[config.mk]
export PLATFORM = asap7
export DESIGN_NAME = id_ctrl_unit
export DESIGN_NICKNAME = d
export VERILOG_FILES = /design/src/rtl/riscv_ctrl_pkg.sv /design/src/rtl/id_ctrl_decode.sv /design/src/rtl/id_ctrl_unit.sv
export SDC_FILE = /design/constraint.sdc
export NUM_CORES = 1
export LEC_CHECK = 0
export BUFFER_PORTS_ARGS = -buffer_cell BUFx4_ASAP7_75t_R
export CAP_MARGIN = 20
export CORE_AREA = 1 1 7 7.2
export CORNER = TC
export CTS_BUF_LIST = BUFx16f_ASAP7_75t_R
export DETAILED_ROUTE_END_ITERATION = 10
export DIE_AREA = 0 0 8 8.2
export PLACE_DENSITY = 0.79
export SLEW_MARGIN = 40
export SYNTH_ARGS = -nofsm -noshare
export SYNTH_HDL_FRONTEND = slang
export SYNTH_SLANG_ARGS = --single-unit
[constraint.sdc]
# times in ps, capacitances in fF
create_clock -name clk -period 335 [get_ports clk]
set_clock_uncertainty 10 [all_clocks]
set_input_delay 67 -clock clk [delete_from_list [all_inputs] [get_ports clk]]
set_output_delay 67 -clock clk [all_outputs]
set_load 1 [all_outputs]
[src/rtl/riscv_ctrl_pkg.sv]
// Shared definitions for the RV32 decode-stage control unit: opcodes,
// ALU operation encodings, the control bundle and the hazard FSM states.
package riscv_ctrl_pkg;

    localparam logic [6:0] OPC_R      = 7'b0110011;
    localparam logic [6:0] OPC_I      = 7'b0010011;
    localparam logic [6:0] OPC_LOAD   = 7'b0000011;
    localparam logic [6:0] OPC_STORE  = 7'b0100011;
    localparam logic [6:0] OPC_BRANCH = 7'b1100011;
    localparam logic [6:0] OPC_JAL    = 7'b1101111;
    localparam logic [6:0] OPC_JALR   = 7'b1100111;
    localparam logic [6:0] OPC_LUI    = 7'b0110111;
    localparam logic [6:0] OPC_AUIPC  = 7'b0010111;

    localparam int CTRL_ALU_OP_W = 2;

    localparam logic [CTRL_ALU_OP_W-1:0] ALU_OP_ADD = 2'b00;
    localparam logic [CTRL_ALU_OP_W-1:0] ALU_OP_BR  = 2'b01;
    localparam logic [CTRL_ALU_OP_W-1:0] ALU_OP_RFN = 2'b10;
    localparam logic [CTRL_ALU_OP_W-1:0] ALU_OP_IMM = 2'b11;

    typedef struct packed {
        logic                     branch;
        logic                     jump;
        logic                     reg_write;
        logic                     mem_to_reg;
        logic                     mem_read;
        logic                     mem_write;
        logic                     alu_src;
        logic [CTRL_ALU_OP_W-1:0] alu_op;
    } ctrl_bundle_t;

    localparam ctrl_bundle_t CTRL_BUBBLE = '0;

    typedef enum logic {
        ST_RUN,
        ST_HAZ
    } haz_state_e;

endpackage

[src/rtl/id_ctrl_decode.sv]
// Purely combinational opcode decoder: produces the control bundle, the
// source-register usage flags and a flag telling whether the opcode is known.
module id_ctrl_decode
    import riscv_ctrl_pkg::*;
(
    input  logic [6:0]   opcode_i,
    output ctrl_bundle_t ctrl_o,
    output logic         uses_rs1_o,
    output logic         uses_rs2_o,
    output logic         known_o
);

    // Opcode table; unknown opcodes fall through to the all-zero bundle.
    always_comb begin
        ctrl_o     = CTRL_BUBBLE;
        uses_rs1_o = 1'b0;
        uses_rs2_o = 1'b0;
        known_o    = 1'b1;
        case (opcode_i)
            OPC_R: begin
                ctrl_o.reg_write = 1'b1;
                ctrl_o.alu_op    = ALU_OP_RFN;
                uses_rs1_o       = 1'b1;
                uses_rs2_o       = 1'b1;
            end
            OPC_I: begin
                ctrl_o.reg_write = 1'b1;
                ctrl_o.alu_src   = 1'b1;
                ctrl_o.alu_op    = ALU_OP_ADD;
                uses_rs1_o       = 1'b1;
            end
            OPC_LOAD: begin
                ctrl_o.reg_write  = 1'b1;
                ctrl_o.mem_to_reg = 1'b1;
                ctrl_o.mem_read   = 1'b1;
                ctrl_o.alu_src    = 1'b1;
                uses_rs1_o        = 1'b1;
            end
            OPC_STORE: begin
                ctrl_o.mem_write = 1'b1;
                ctrl_o.alu_src   = 1'b1;
                uses_rs1_o       = 1'b1;
                uses_rs2_o       = 1'b1;
            end
            OPC_BRANCH: begin
                ctrl_o.branch = 1'b1;
                ctrl_o.alu_op = ALU_OP_BR;
                uses_rs1_o    = 1'b1;
                uses_rs2_o    = 1'b1;
            end
            OPC_JAL: begin
                ctrl_o.jump      = 1'b1;
                ctrl_o.reg_write = 1'b1;
            end
            OPC_JALR: begin
                ctrl_o.jump      = 1'b1;
                ctrl_o.reg_write = 1'b1;
                ctrl_o.alu_src   = 1'b1;
                uses_rs1_o       = 1'b1;
            end
            OPC_LUI: begin
                ctrl_o.reg_write = 1'b1;
                ctrl_o.alu_src   = 1'b1;
                ctrl_o.alu_op    = ALU_OP_IMM;
            end
            OPC_AUIPC: begin
                ctrl_o.reg_write = 1'b1;
                ctrl_o.alu_src   = 1'b1;
                ctrl_o.alu_op    = ALU_OP_ADD;
            end
            default: begin
                known_o = 1'b0;
            end
        endcase
    end

endmodule

[src/rtl/id_ctrl_unit.sv]
// Decode-stage control unit: decodes the IF/ID instruction, detects load-use
// hazards, inserts bubbles and registers the control bundle into ID/EX.
// Optional feature: define CTRL_ILLEGAL_TRAP_EN to make illegal_o a sticky
// flag raised by a valid unknown opcode; otherwise illegal_o is tied low.
module id_ctrl_unit
    import riscv_ctrl_pkg::*;
#(
    parameter int REG_ADDR_W      = 5,
    parameter int LOAD_USE_STALLS = 1,
    parameter int ALU_OP_W        = 2
) (
    input  logic                  clk,
    input  logic                  rst_n,
    input  logic [31:0]           instr_i,
    input  logic                  instr_valid_i,
    input  logic                  ex_flush_i,
    input  logic                  ext_stall_i,
    output logic                  stall_o,
    output logic                  branch_o,
    output logic                  jump_o,
    output logic                  reg_write_o,
    output logic                  mem_to_reg_o,
    output logic                  mem_read_o,
    output logic                  mem_write_o,
    output logic                  alu_src_o,
    output logic [ALU_OP_W-1:0]   alu_op_o,
    output logic [REG_ADDR_W-1:0] rd_o,
    output logic                  illegal_o
);

    ctrl_bundle_t          dec_ctrl;
    logic                  uses_rs1;
    logic                  uses_rs2;
    logic                  known_op;
    logic [REG_ADDR_W-1:0] rs1_addr;
    logic [REG_ADDR_W-1:0] rs2_addr;
    logic [REG_ADDR_W-1:0] rd_addr;
    logic                  haz;
    logic                  stall_c;
    logic                  unused_instr;

    ctrl_bundle_t          ctrl_q, ctrl_d;
    logic [REG_ADDR_W-1:0] rd_q, rd_d;
    haz_state_e            state_q, state_d;
    logic [1:0]            cnt_q, cnt_d;
    logic                  illegal_q, illegal_d;

    id_ctrl_decode u_decode (
        .opcode_i   (instr_i[6:0]),
        .ctrl_o     (dec_ctrl),
        .uses_rs1_o (uses_rs1),
        .uses_rs2_o (uses_rs2),
        .known_o    (known_op)
    );

    assign rs1_addr     = instr_i[15 +: REG_ADDR_W];
    assign rs2_addr     = instr_i[20 +: REG_ADDR_W];
    assign rd_addr      = instr_i[7 +: REG_ADDR_W];
    assign unused_instr = ^instr_i;

    // The instruction in ID reads the register a load in EX is still fetching.
    assign haz = instr_valid_i & ctrl_q.mem_read & (rd_q != '0) &
                 ((uses_rs1 & (rs1_addr == rd_q)) | (uses_rs2 & (rs2_addr == rd_q)));

    // Next-state logic: flush beats freeze, freeze beats hazard, hazard beats issue.
    always_comb begin
        ctrl_d    = ctrl_q;
        rd_d      = rd_q;
        state_d   = state_q;
        cnt_d     = cnt_q;
        illegal_d = illegal_q;
        stall_c   = 1'b0;
        if (ex_flush_i) begin
            ctrl_d  = CTRL_BUBBLE;
            rd_d    = '0;
            state_d = ST_RUN;
            cnt_d   = 2'd0;
        end else if (ext_stall_i) begin
            stall_c = 1'b1;
        end else if (state_q == ST_HAZ) begin
            stall_c = 1'b1;
            ctrl_d  = CTRL_BUBBLE;
            rd_d    = '0;
            cnt_d   = cnt_q - 2'd1;
            if (cnt_q == 2'd1) begin
                state_d = ST_RUN;
            end
        end else if (haz) begin
            stall_c = 1'b1;
            ctrl_d  = CTRL_BUBBLE;
            rd_d    = '0;
            if (LOAD_USE_STALLS > 1) begin
                state_d = ST_HAZ;
                cnt_d   = 2'(LOAD_USE_STALLS - 1);
            end
        end else if (instr_valid_i && known_op) begin
            ctrl_d = dec_ctrl;
            rd_d   = rd_addr;
        end else begin
            ctrl_d = CTRL_BUBBLE;
            rd_d   = '0;
`ifdef CTRL_ILLEGAL_TRAP_EN
            illegal_d = illegal_q | instr_valid_i;
`endif
        end
`ifndef CTRL_ILLEGAL_TRAP_EN
        illegal_d = 1'b0;
`endif
    end

    // ID/EX register, hazard FSM, bubble counter and sticky illegal flag.
    always_ff @(posedge clk or negedge rst_n) begin
        if (!rst_n) begin
            ctrl_q    <= CTRL_BUBBLE;
            rd_q      <= '0;
            state_q   <= ST_RUN;
            cnt_q     <= 2'd0;
            illegal_q <= 1'b0;
        end else begin
            ctrl_q    <= ctrl_d;
            rd_q      <= rd_d;
            state_q   <= state_d;
            cnt_q     <= cnt_d;
            illegal_q <= illegal_d;
        end
    end

    assign stall_o      = rst_n & stall_c;
    assign branch_o     = ctrl_q.branch;
    assign jump_o       = ctrl_q.jump;
    assign reg_write_o  = ctrl_q.reg_write;
    assign mem_to_reg_o = ctrl_q.mem_to_reg;
    assign mem_read_o   = ctrl_q.mem_read;
    assign mem_write_o  = ctrl_q.mem_write;
    assign alu_src_o    = ctrl_q.alu_src;
    assign alu_op_o     = ALU_OP_W'(ctrl_q.alu_op);
    assign rd_o         = rd_q;
    assign illegal_o    = illegal_q;

endmodule

==> results of run 1 <==
per-layer routing:
metal | part of all wire (%) | GRT usage, % | vias up
M7 | 0 | 0 | -
M6 | 0 | 0 | 0
M5 | 8.7 | 5.35 | 0
M4 | 8.4 | 1.97 | 33
M3 | 50 | 14.1 | 85
M2 | 32 | 13.4 | 696
M1 | - | - | 515
synth_stat cells, drive strengths merged:
| cell type | count | area, sq um |
|---|---|---|
| INV | 23 | 1.01 |
| DFFASRHQN | 16 | 6.07 |
| AND3 | 11 | 0.977 |
| XOR2 | 11 | 1.76 |
| AO32 | 8 | 0.991 |
| BUF | 7 | 0.671 |
| NAND2 | 7 | 0.612 |
| AND5 | 6 | 0.875 |
| AO31 | 6 | 1.40 |
| AND2 | 5 | 0.437 |
| AO21 | 5 | 0.437 |
| NOR2 | 4 | 0.350 |
| AND4 | 2 | 0.219 |
| AO221 | 2 | 0.306 |
| OA211 | 2 | 0.233 |
| OR3 | 2 | 0.175 |
| AOI21 | 1 | 0.117 |
| OR4 | 1 | 0.117 |
| TIEHI | 1 | 0.0437 |
| TIELO | 1 | 0.0437 |
worst paths after layout:
check	startpoint	to	slack (ps)	cells after the start
setup / recovery	rd_o[0]	stall_o	-21	6
hold / removal	rst_n	cnt_q[1]	28	1
setup reg to reg	rd_o[0]	jump_o	28	7
hold reg to reg	cnt_q[0]	cnt_q[0]	62	2
max in group asynchronous	rst_n	mem_write_o	275	1
min in group clk	ex_flush_i	cnt_q[0]	37	2
metrics by stage:
step | setup WS [ps] | setup TNS, ps | hold WS [ps]
after detailed placement | 4.62 | 0 | 63.0
after floorplan | 34.0 | 0 | 35.8
after CTS | -21.1 | -21.1 | 28.8
after global routing | -25.3 | -25.3 | 29.0
final | -21.2 | -21.2 | 28.5
after global placement | 4.00 | 0 | 61.3
layout make-up:
class | instances | area [sq um] | share of cell area, %
Clock buffer | 3 | 0.962 | 4.07
Inverter | 23 | 1.01 | 4.26
Multi-Input combinational cell | 73 | 9.01 | 38.1
Sequential cell | 16 | 6.07 | 25.7
Tap cell | 44 | 1.28 | 5.43
Tie cell | 17 | 0.744 | 3.15
Timing Repair Buffer | 45 | 4.55 | 19.3
flip-flops by register name, summed over array words and instances, names as in the netlist:
register      flops
rd_o              5
alu_op_o          2
cnt_q             2
alu_src_o         1
branch_o          1
jump_o            1
mem_to_reg_o      1
mem_write_o       1
reg_write_o       1
state_q           1
repair_timing:
item                                    in CTS  in global routing
endpoints found under the setup margin       1                  1
setup buffers                                0                  0
gates resized for setup                      1                  0
pin swaps                                    6                  5
where the power goes:
part | leakage [nW] | internal, mW | switching (mW)
clock network | 1.53 | 0.0619 | 0.0219
logic | 16.2 | 0.0130 | 0.0109
registers | 2.24 | 0.0309 | 0.000167
total | 19.9 | 0.106 | 0.0330
kinds of logic (layout without fill, tap and decap cells):
kind of cell / after synthesis / in the layout
flip-flops: 16 / 16
XOR/XNOR: 11 / 11
buffers and inverters: 30 / 71
AO/OA/AOI/OAI: 24 / 24
AND/OR/NAND/NOR: 38 / 38
other: 2 / 17
==> results.sh, run 1 <==
export IMPL_io_pins=53
export IMPL_yosysSeqAreaShare_pct=36.0
export IMPL_holdBufCountCts=0
export IMPL_timing_slew_headroom_pct=76.5
export IMPL_final_common_cell="BUFx4"
export IMPL_synth_area_sq_um=16.8
export IMPL_finalNetCount=216
export IMPL_dpl_hpwl_um=298
export IMPL_ys_warn_count=1
export IMPL_drt_iter0_markers=17
export IMPL_grt_use_total_pct=7.04
export IMPL_cts_root_buf="BUFx16f"
export IMPL_firstDrtPassIters=3
export IMPL_cp_start_kind="register"
export IMPL_slew_violations=0
export IMPL_cts_tree="done"
export IMPL_clk_pin_slew_worst_paths_ps=9
export IMPL_worst_slew_pin_slew_ps=75.3
export IMPL_grt_first_pass_wirelength_um=583
export IMPL_syn_avg_cell_area_sq_um=0.139
export IMPL_ir_drop_mv=2.52
export IMPL_slowest_stage="DFFASRHQNx1"
export IMPL_syn_to_final_growth_pct=40.3
export IMPL_path_cells="XOR2x2, AND5x1, AO21x1, AO21x1, AND3x1, BUFx4f"
export IMPL_fin_ws_ps=-21.2
export IMPL_crit_type="reg -> out"
export IMPL_max_stage_delay_ps=74
export IMPL_arrival_ps=279
export IMPL_clkSinkCount=16
export IMPL_crit_buf_inv=1
export IMPL_violations="setup timing"
export IMPL_wl_m4_um=30
export IMPL_placed_cell_area_sq_um=22.6
export IMPL_grt_setup_unrepaired="yes"
export IMPL_grt_pass1_vias=1325
export IMPL_drive_gt1_share_pct=45.8
export IMPL_finalCritPeriodShare_pct=106
export IMPL_setup_viol=1
export IMPL_layout_common_cells="40 x BUFx4, 23 x INVx1, 16 x DFFASRHQNx1, 16 x TIEHIx1, 11 x XOR2x2"
export IMPL_end_kind="output port"
export IMPL_total_power_uw=139
export IMPL_period_minus_slack_ps=356
export IMPL_synth_comb_area_leader="simple AND/OR/NAND/NOR gates"
export IMPL_crit_top_cell="AO21x1"
export IMPL_rows=22
export IMPL_cp_max_fo=4
export IMPL_grt_max_degree=18
export IMPL_leakage_nw=19.9
export IMPL_numCtsBuffers=3
export IMPL_clk_latency_ps=35
export IMPL_drv_cap=0
export IMPL_drt_total_wl_um=357
export IMPL_die_h_um=8.20
export IMPL_initial_utilization_pct=47.7
export IMPL_overflow=0
export IMPL_route_m3_wl_um=180
export IMPL_finalNonFillerCells=221
export IMPL_drc=0
export IMPL_min_path_type="in -> async"
export IMPL_outcome="finished, violations left"
export IMPL_fin_area_sq_um=23.6
export IMPL_avgRoutedWirePerCell_um=1.62
export IMPL_synthSimpleGateAreaFrac_pct=22.3
export IMPL_synth_distinct_cells=27
export IMPL_ys_ff_latch=16
export IMPL_die_width_um=8
export IMPL_htree_levels=1
export IMPL_die_area_sq_um=65.6
export IMPL_hold_viol_final=0
export IMPL_antenna_cells=0
export IMPL_max_clock_freq_mhz=2810
export IMPL_port_buffers=41
export IMPL_synth_adder_area_share_pct=0
export IMPL_synth_compound_area_share_pct=20.7
export IMPL_crit_required_ps=258
export IMPL_synth_cells=121
export IMPL_fillers=185
export IMPL_cts_path_max_buffers=2
export IMPL_synthXorXnorAreaFrac_pct=10.5
export IMPL_wl_m2_um=115
export IMPL_p_per_area_nw_per_um2=5870
export IMPL_vias=1329
export IMPL_fin_util_pct=66.9
export IMPL_antenna_left=0
export IMPL_core_sq_um=35.3
export IMPL_place_inst=218
export IMPL_cp_top_family="flip-flops"
export IMPL_gp_congestion=0.513
export IMPL_vias_per_cell=6.01
No activity file was read; power rests on OpenSTA's default activity.
==> run 2, diff against run 1 <==
--- a/config.mk
+++ b/config.mk
@@ -5,14 +5,16 @@
 export SDC_FILE = /design/constraint.sdc
 export NUM_CORES = 1
 export LEC_CHECK = 0
+export ABC_AREA = 1
 export BUFFER_PORTS_ARGS = -buffer_cell BUFx4_ASAP7_75t_R
 export CAP_MARGIN = 20
-export CORE_AREA = 1 1 7 7.2
+export CORE_AREA = 1 1 7.3 7.5
 export CORNER = TC
 export CTS_BUF_LIST = BUFx16f_ASAP7_75t_R
 export DETAILED_ROUTE_END_ITERATION = 10
-export DIE_AREA = 0 0 8 8.2
-export PLACE_DENSITY = 0.79
+export DIE_AREA = 0 0 8.3 8.5
+export PLACE_DENSITY = 0.78
+export REMOVE_ABC_BUFFERS = 1
 export SLEW_MARGIN = 40
 export SYNTH_ARGS = -nofsm -noshare
 export SYNTH_HDL_FRONTEND = slang
==> run 2 against run 1 <==
Critical endpoint unchanged; non-clock buffer count increased by 1; the flow now finishes without violations; core utilization hardly changed; highest routed layer unchanged; total power is 4.9% higher.
==> results.sh, run 2 <==
export IMPL_yosysMostFrequentCell="NAND2x1"
export IMPL_drt_iter0_markers=2
export IMPL_cp_top_family="flip-flops"
export IMPL_crit_type="reg -> out"
export IMPL_syn_to_final_growth_pct=36.9
export IMPL_slowest_stage="DFFASRHQNx1"
export IMPL_worst_path_stages=7
export IMPL_critPathLaunch="rd_o[4]"
export IMPL_timing_rr_start="rd_o[4]"
export IMPL_period_minus_slack_ps=324
export IMPL_hold_ws_ps=28.9
export IMPL_io_pins=53
export IMPL_ys_async_sr_fraction_pct=100
export IMPL_synthXorXnorAreaFrac_pct=8.44
export IMPL_fillers=205
export IMPL_netlist_area_leader_share_pct=31.9
export IMPL_max_clock_freq_mhz=3080
export IMPL_ff2ff_setup_slack_ps=58
export IMPL_max_stage_delay_ps=71
export IMPL_dp_slack_ps=12.0
export IMPL_leakage_nw=22.2
export IMPL_worst_slew_pin_slew_ps=82.1
export IMPL_synth_commonest_cells="25 x NAND2x1, 22 x INVx1, 17 x OAI21x1"
export IMPL_synthSimpleGateAreaFrac_pct=33.3
export IMPL_grt_use_total_pct=6.96
export IMPL_fin_area_sq_um=26.0
export IMPL_place_inst=246
export IMPL_placed_cell_area_sq_um=24.8
export IMPL_overflow=0
export IMPL_htree_levels=1
export IMPL_numCtsBuffers=3
export IMPL_port_buffers=41
export IMPL_die_width_um=8.30
export IMPL_gp_congestion=0.468
export IMPL_vias=1386
export IMPL_p_per_area_nw_per_um2=5590
export IMPL_vias_per_cell=5.50
export IMPL_holdBufCountCts=0
export IMPL_grt_first_pass_wirelength_um=612
export IMPL_clkSinkCount=16
export IMPL_yosysSeqAreaShare_pct=31.9
export IMPL_finalNonFillerCells=252
export IMPL_synth_compound_area_share_pct=16.6
export IMPL_rows=23
export IMPL_cts_root_buf="BUFx16f"
export IMPL_cp_start_kind="register"
export IMPL_clk_pin_slew_worst_paths_ps=9
export IMPL_syn_avg_cell_area_sq_um=0.129
export IMPL_layout_common_cells="41 x BUFx4, 25 x NAND2x1, 22 x INVx1"
export IMPL_outcome="finished, final reports clean"
export IMPL_avgRoutedWirePerCell_um=1.42
export IMPL_die_h_um=8.50
export IMPL_synth_area_leaders="DFFASRHQNx1 32%, NAND2x1 12%, OAI21x1 10%"
export IMPL_hold_viol_final=0
export IMPL_grt_max_degree=18
export IMPL_synth_adder_area_share_pct=0
export IMPL_synth_area_sq_um=19.0
export IMPL_end_kind="output port"
export IMPL_synth_ff_type="DFFASRHQNx1"
export IMPL_crit_buf_inv=1
export IMPL_antenna_left=0
export IMPL_setup_viol=0
export IMPL_finalCritPeriodShare_pct=96.8
export IMPL_setup_tns_ps=0
export IMPL_drv_cap=0
export IMPL_antenna_cells=0
export IMPL_initial_utilization_pct=48.9
export IMPL_timing_slew_headroom_pct=74.3
export IMPL_largest_reg_flops=5
export IMPL_crit_top_cell="AOI21x1"
export IMPL_firstDrtPassIters=2
export IMPL_core_sq_um=38.9
export IMPL_crit_required_ps=258
export IMPL_drt_total_wl_um=357
export IMPL_post_synth_top_area_cell="DFFASRHQNx1"
export IMPL_ir_drop_mv=2.72
export IMPL_drc=0
export IMPL_cts_tree="done"
export IMPL_ys_ff_latch=16
export IMPL_ys_warn_count=1
export IMPL_synth_comb_area_leader="simple AND/OR/NAND/NOR gates"
export IMPL_r2r_end="jump_o"
export IMPL_fin_ws_ps=10.7
export IMPL_synth_distinct_cells=29
export IMPL_finalNetCount=245
export IMPL_dpl_hpwl_um=303
export IMPL_total_power_uw=145
export IMPL_grt_setup_unrepaired="no"
export IMPL_final_common_cell="BUFx4"
export IMPL_crit_end="stall_o"
export IMPL_post_cts_resize_count=0
export IMPL_path_cells="XNOR2x2, NOR2x1, NAND3x1, OAI21x1, AOI21x1, AOI21x1, BUFx4"
export IMPL_die_area_sq_um=70.6
export IMPL_synth_cells=147
export IMPL_min_path_type="in -> async"
export IMPL_fin_util_pct=66.9
export IMPL_cp_max_fo=4
export IMPL_cts_path_max_buffers=2
export IMPL_rr_worst_depth=8
export IMPL_clk_latency_ps=35
export IMPL_slew_violations=0
export IMPL_arrival_ps=247
export IMPL_drive_gt1_share_pct=37.4
export IMPL_grt_pass1_vias=1443
-- run 2: worst register-to-register path, stage delays in order, from the launching register on --
cell and delay [ps]:
DFFASRHQNx1 71, XNOR2x2 37, NOR2x1 14, NAND3x1 19, OAI21x1 15, AOI21x1 17
BUFx3 23, NAND2x2 27, OAI21x1 23
-- run 2: cells by family (layout without fill, tap and decap cells) --
logic type      count (synthesis)  after routing
simple gates                   60             60
buf+inv                        31             75
compound gates                 28             28
flops                          16             16
xor+xnor                       10             10
other cells                     2             17
-- run 2: final cells by class --
cell class	count	area, sq um	share of cell area, %
clock buffers	3	0.962	3.70
inverters	26	1.21	4.65
flip-flops and latches	16	6.07	23.3
tie cells	17	0.744	2.86
well taps	46	1.34	5.15
repair buffers	46	4.62	17.8
multi-input cells	98	11.1	42.6
-- run 2: metal layers --
layer  vias up  share of wire [%]  wire length, um  GRT usage (%)
M5           0                7.0               25           3.46
M4          25                8.7               31           2.80
M2         733                 36              127           13.3
M1         557                  -                -              -
M3          71                 48              173           14.5
M7           -                  0                0              0
M6           0                  0                0              0
-- run 2: worst min path at each step --
stage	to	depth (start not counted)
final	cnt_q[1]	1
after floorplan	alu_op_o[0]	0
after CTS	reg_write_o	1
after global placement	reg_write_o	3
after detailed placement	reg_write_o	3
after global routing	cnt_q[1]	1
-- run 2: power breakdown --
group / internal (mW) / switching [mW] / leakage (nW) / total (mW)
registers: 0.0310 / 0.000211 / 2.24 / 0.0312
logic: 0.0141 / 0.0157 / 18.4 / 0.0298
clock network: 0.0619 / 0.0225 / 1.53 / 0.0844
-- run 2: timing repair --
item,CTS,global route
setup buffers,0,3
hold endpoints to repair,0,0
endpoints found under the setup margin,0,1
==> run 3, diff against run 2 <==
==> constraint.sdc (replaced) <==
# times in ps, capacitances in fF
create_clock -name clk -period 335 [get_ports clk]
set_clock_uncertainty 10 [all_clocks]
set_input_delay 50.25 -clock clk [delete_from_list [all_inputs] [get_ports clk]]
set_output_delay 50.25 -clock clk [all_outputs]
set_load 1 [all_outputs]
==> run 3 against run 2 <==
Count of clock-buffer cells in the layout unchanged; die area unchanged; sequential cell count unchanged; register-to-register slack improved by 10 ps; first-iteration DRC count increased to 14 times the previous value; fmax increased by 2.9%; largest cell class unchanged; cell count decreased by 1.2%; routed wire length decreased by 3.4%; critical path type unchanged.
==> results.sh, run 3 (synthesis gave the netlist of run 2 again) <==
export IMPL_finalNetCount=242
export IMPL_slowest_stage="DFFASRHQNx1"
export IMPL_drt_iter0_markers=27
export IMPL_io_pins=53
export IMPL_min_path_type="in -> async"
export IMPL_crit_buf_inv=1
export IMPL_fillers=230
export IMPL_overflow=0
export IMPL_outcome="finished, final reports clean"
export IMPL_worst_slew_pin_slew_ps=82.4
export IMPL_firstDrtPassIters=2
export IMPL_finalCritPeriodShare_pct=94.1
export IMPL_p_per_area_nw_per_um2=5660
export IMPL_ir_drop_mv=2.72
export IMPL_cts_path_max_buffers=2
export IMPL_crit_type="reg -> out"
export IMPL_end_kind="output port"
export IMPL_arrival_ps=255
export IMPL_cp_top_family="flip-flops"
export IMPL_antenna_left=0
export IMPL_drv_cap=0
export IMPL_crit_top_cell="AOI21x1"
export IMPL_grt_setup_unrepaired="no"
export IMPL_vias_per_cell=5.39
export IMPL_cp_max_fo=4
export IMPL_drt_total_wl_um=345
export IMPL_die_width_um=8.30
export IMPL_port_buffers=41
export IMPL_timing_slew_headroom_pct=74.2
export IMPL_rows=23
export IMPL_drive_gt1_share_pct=36.5
export IMPL_leakage_nw=21.6
export IMPL_avgRoutedWirePerCell_um=1.39
export IMPL_final_common_cell="BUFx4"
export IMPL_clkSinkCount=16
export IMPL_cp_start_kind="register"
export IMPL_setup_viol=0
export IMPL_total_power_uw=146
export IMPL_grt_first_pass_wirelength_um=604
export IMPL_initial_utilization_pct=48.9
export IMPL_setup_tns_ps=0
export IMPL_gp_congestion=0.468
export IMPL_die_h_um=8.50
export IMPL_cts_setup_buffers=0
export IMPL_post_cts_resize_count=0
export IMPL_core_sq_um=38.9
export IMPL_max_clock_freq_mhz=3170
export IMPL_largest_reg_flops=5
export IMPL_max_stage_delay_ps=71
export IMPL_grt_use_total_pct=6.84
export IMPL_intPower_uw=107
export IMPL_path_cells="XNOR2x2, NOR2x1, NAND3x1, OAI21x1, AOI21x1, AOI21x1, BUFx4"
export IMPL_drc=0
export IMPL_slew_violations=0
export IMPL_clk_pin_slew_worst_paths_ps=9
export IMPL_htree_levels=1
export IMPL_cts_tree="done"
export IMPL_grt_pass1_vias=1427
export IMPL_holdBufCountCts=0
export IMPL_grt_max_degree=18
export IMPL_layout_common_cells="41 x BUFx4, 25 x NAND2x1, 22 x INVx1"
export IMPL_period_minus_slack_ps=315
export IMPL_die_area_sq_um=70.6
export IMPL_seqPwrFrac_pct=21.4
export IMPL_power_share_clock_pct=58.3
export IMPL_net_switching_power_uw=38.9
export IMPL_dpl_hpwl_um=302
export IMPL_hold_viol_final=0
export IMPL_clk_latency_ps=36
export IMPL_switching_share_pct=26.7
export IMPL_numCtsBuffers=3
export IMPL_p_comb_share_pct=20.3
export IMPL_crit_required_ps=275
export IMPL_antenna_cells=0
export IMPL_syn_to_final_growth_pct=35.5
export IMPL_cts_root_buf="BUFx16f"
export IMPL_vias=1343
## run 3: final timing paths
kind / end / slack, ps / from / cells after the start
min reg2reg: reg_write_o / 61 / reg_write_o / 3
max reg2reg: jump_o / 68 / rd_o[4] / 7
min: cnt_q[1] / 12 / rst_n / 1
max: stall_o / 20 / rd_o[4] / 7
max in group asynchronous: alu_op_o[1] / 291 / rst_n / 1
min in group clk: cnt_q[0] / 25 / ex_flush_i / 2
## run 3: cell type report
| cell class | count | area [sq um] | area share, % |
|---|---|---|---|
| Sequential cell | 16 | 6.07 | 23.5 |
| Tie cell | 17 | 0.744 | 2.89 |
| Multi-Input combinational cell | 98 | 11.1 | 43.0 |
| Tap cell | 46 | 1.34 | 5.21 |
| Clock buffer | 3 | 0.962 | 3.74 |
| Timing Repair Buffer | 43 | 4.36 | 16.9 |
| Inverter | 26 | 1.21 | 4.70 |
## run 3: per-stage QoR
stage	area (sq um)	cells	setup WS, ps	util (%)	hold WS [ps]
after detailed placement	24.8	246	45.7	63.8	49.1
after floorplan	19.1	157	56.5	-	19.1
after global routing	25.8	249	9.39	66.2	13.4
after CTS	25.8	249	18.3	66.2	12.7
after global placement	24.8	246	48.1	63.8	48.7
final	25.8	249	19.7	66.2	11.6
## run 3: power groups by stage
stage                     combinational [mW]  sequential, mW  clock, mW
after CTS                             0.0298          0.0312     0.0855
after global placement                0.0293          0.0317          0
after global routing                  0.0311          0.0312     0.0872
final                                 0.0297          0.0312     0.0850
after detailed placement              0.0297          0.0317          0
after floorplan                       0.0157          0.0317          0
## run 3: routing by layer
layer	up-vias	global-route usage (%)	wire, um
M1	551	-	-
M4	24	2.68	31
M2	691	13.5	125
M7	-	0	0
M3	77	14.3	167
M5	0	2.88	21
M6	0	0	0
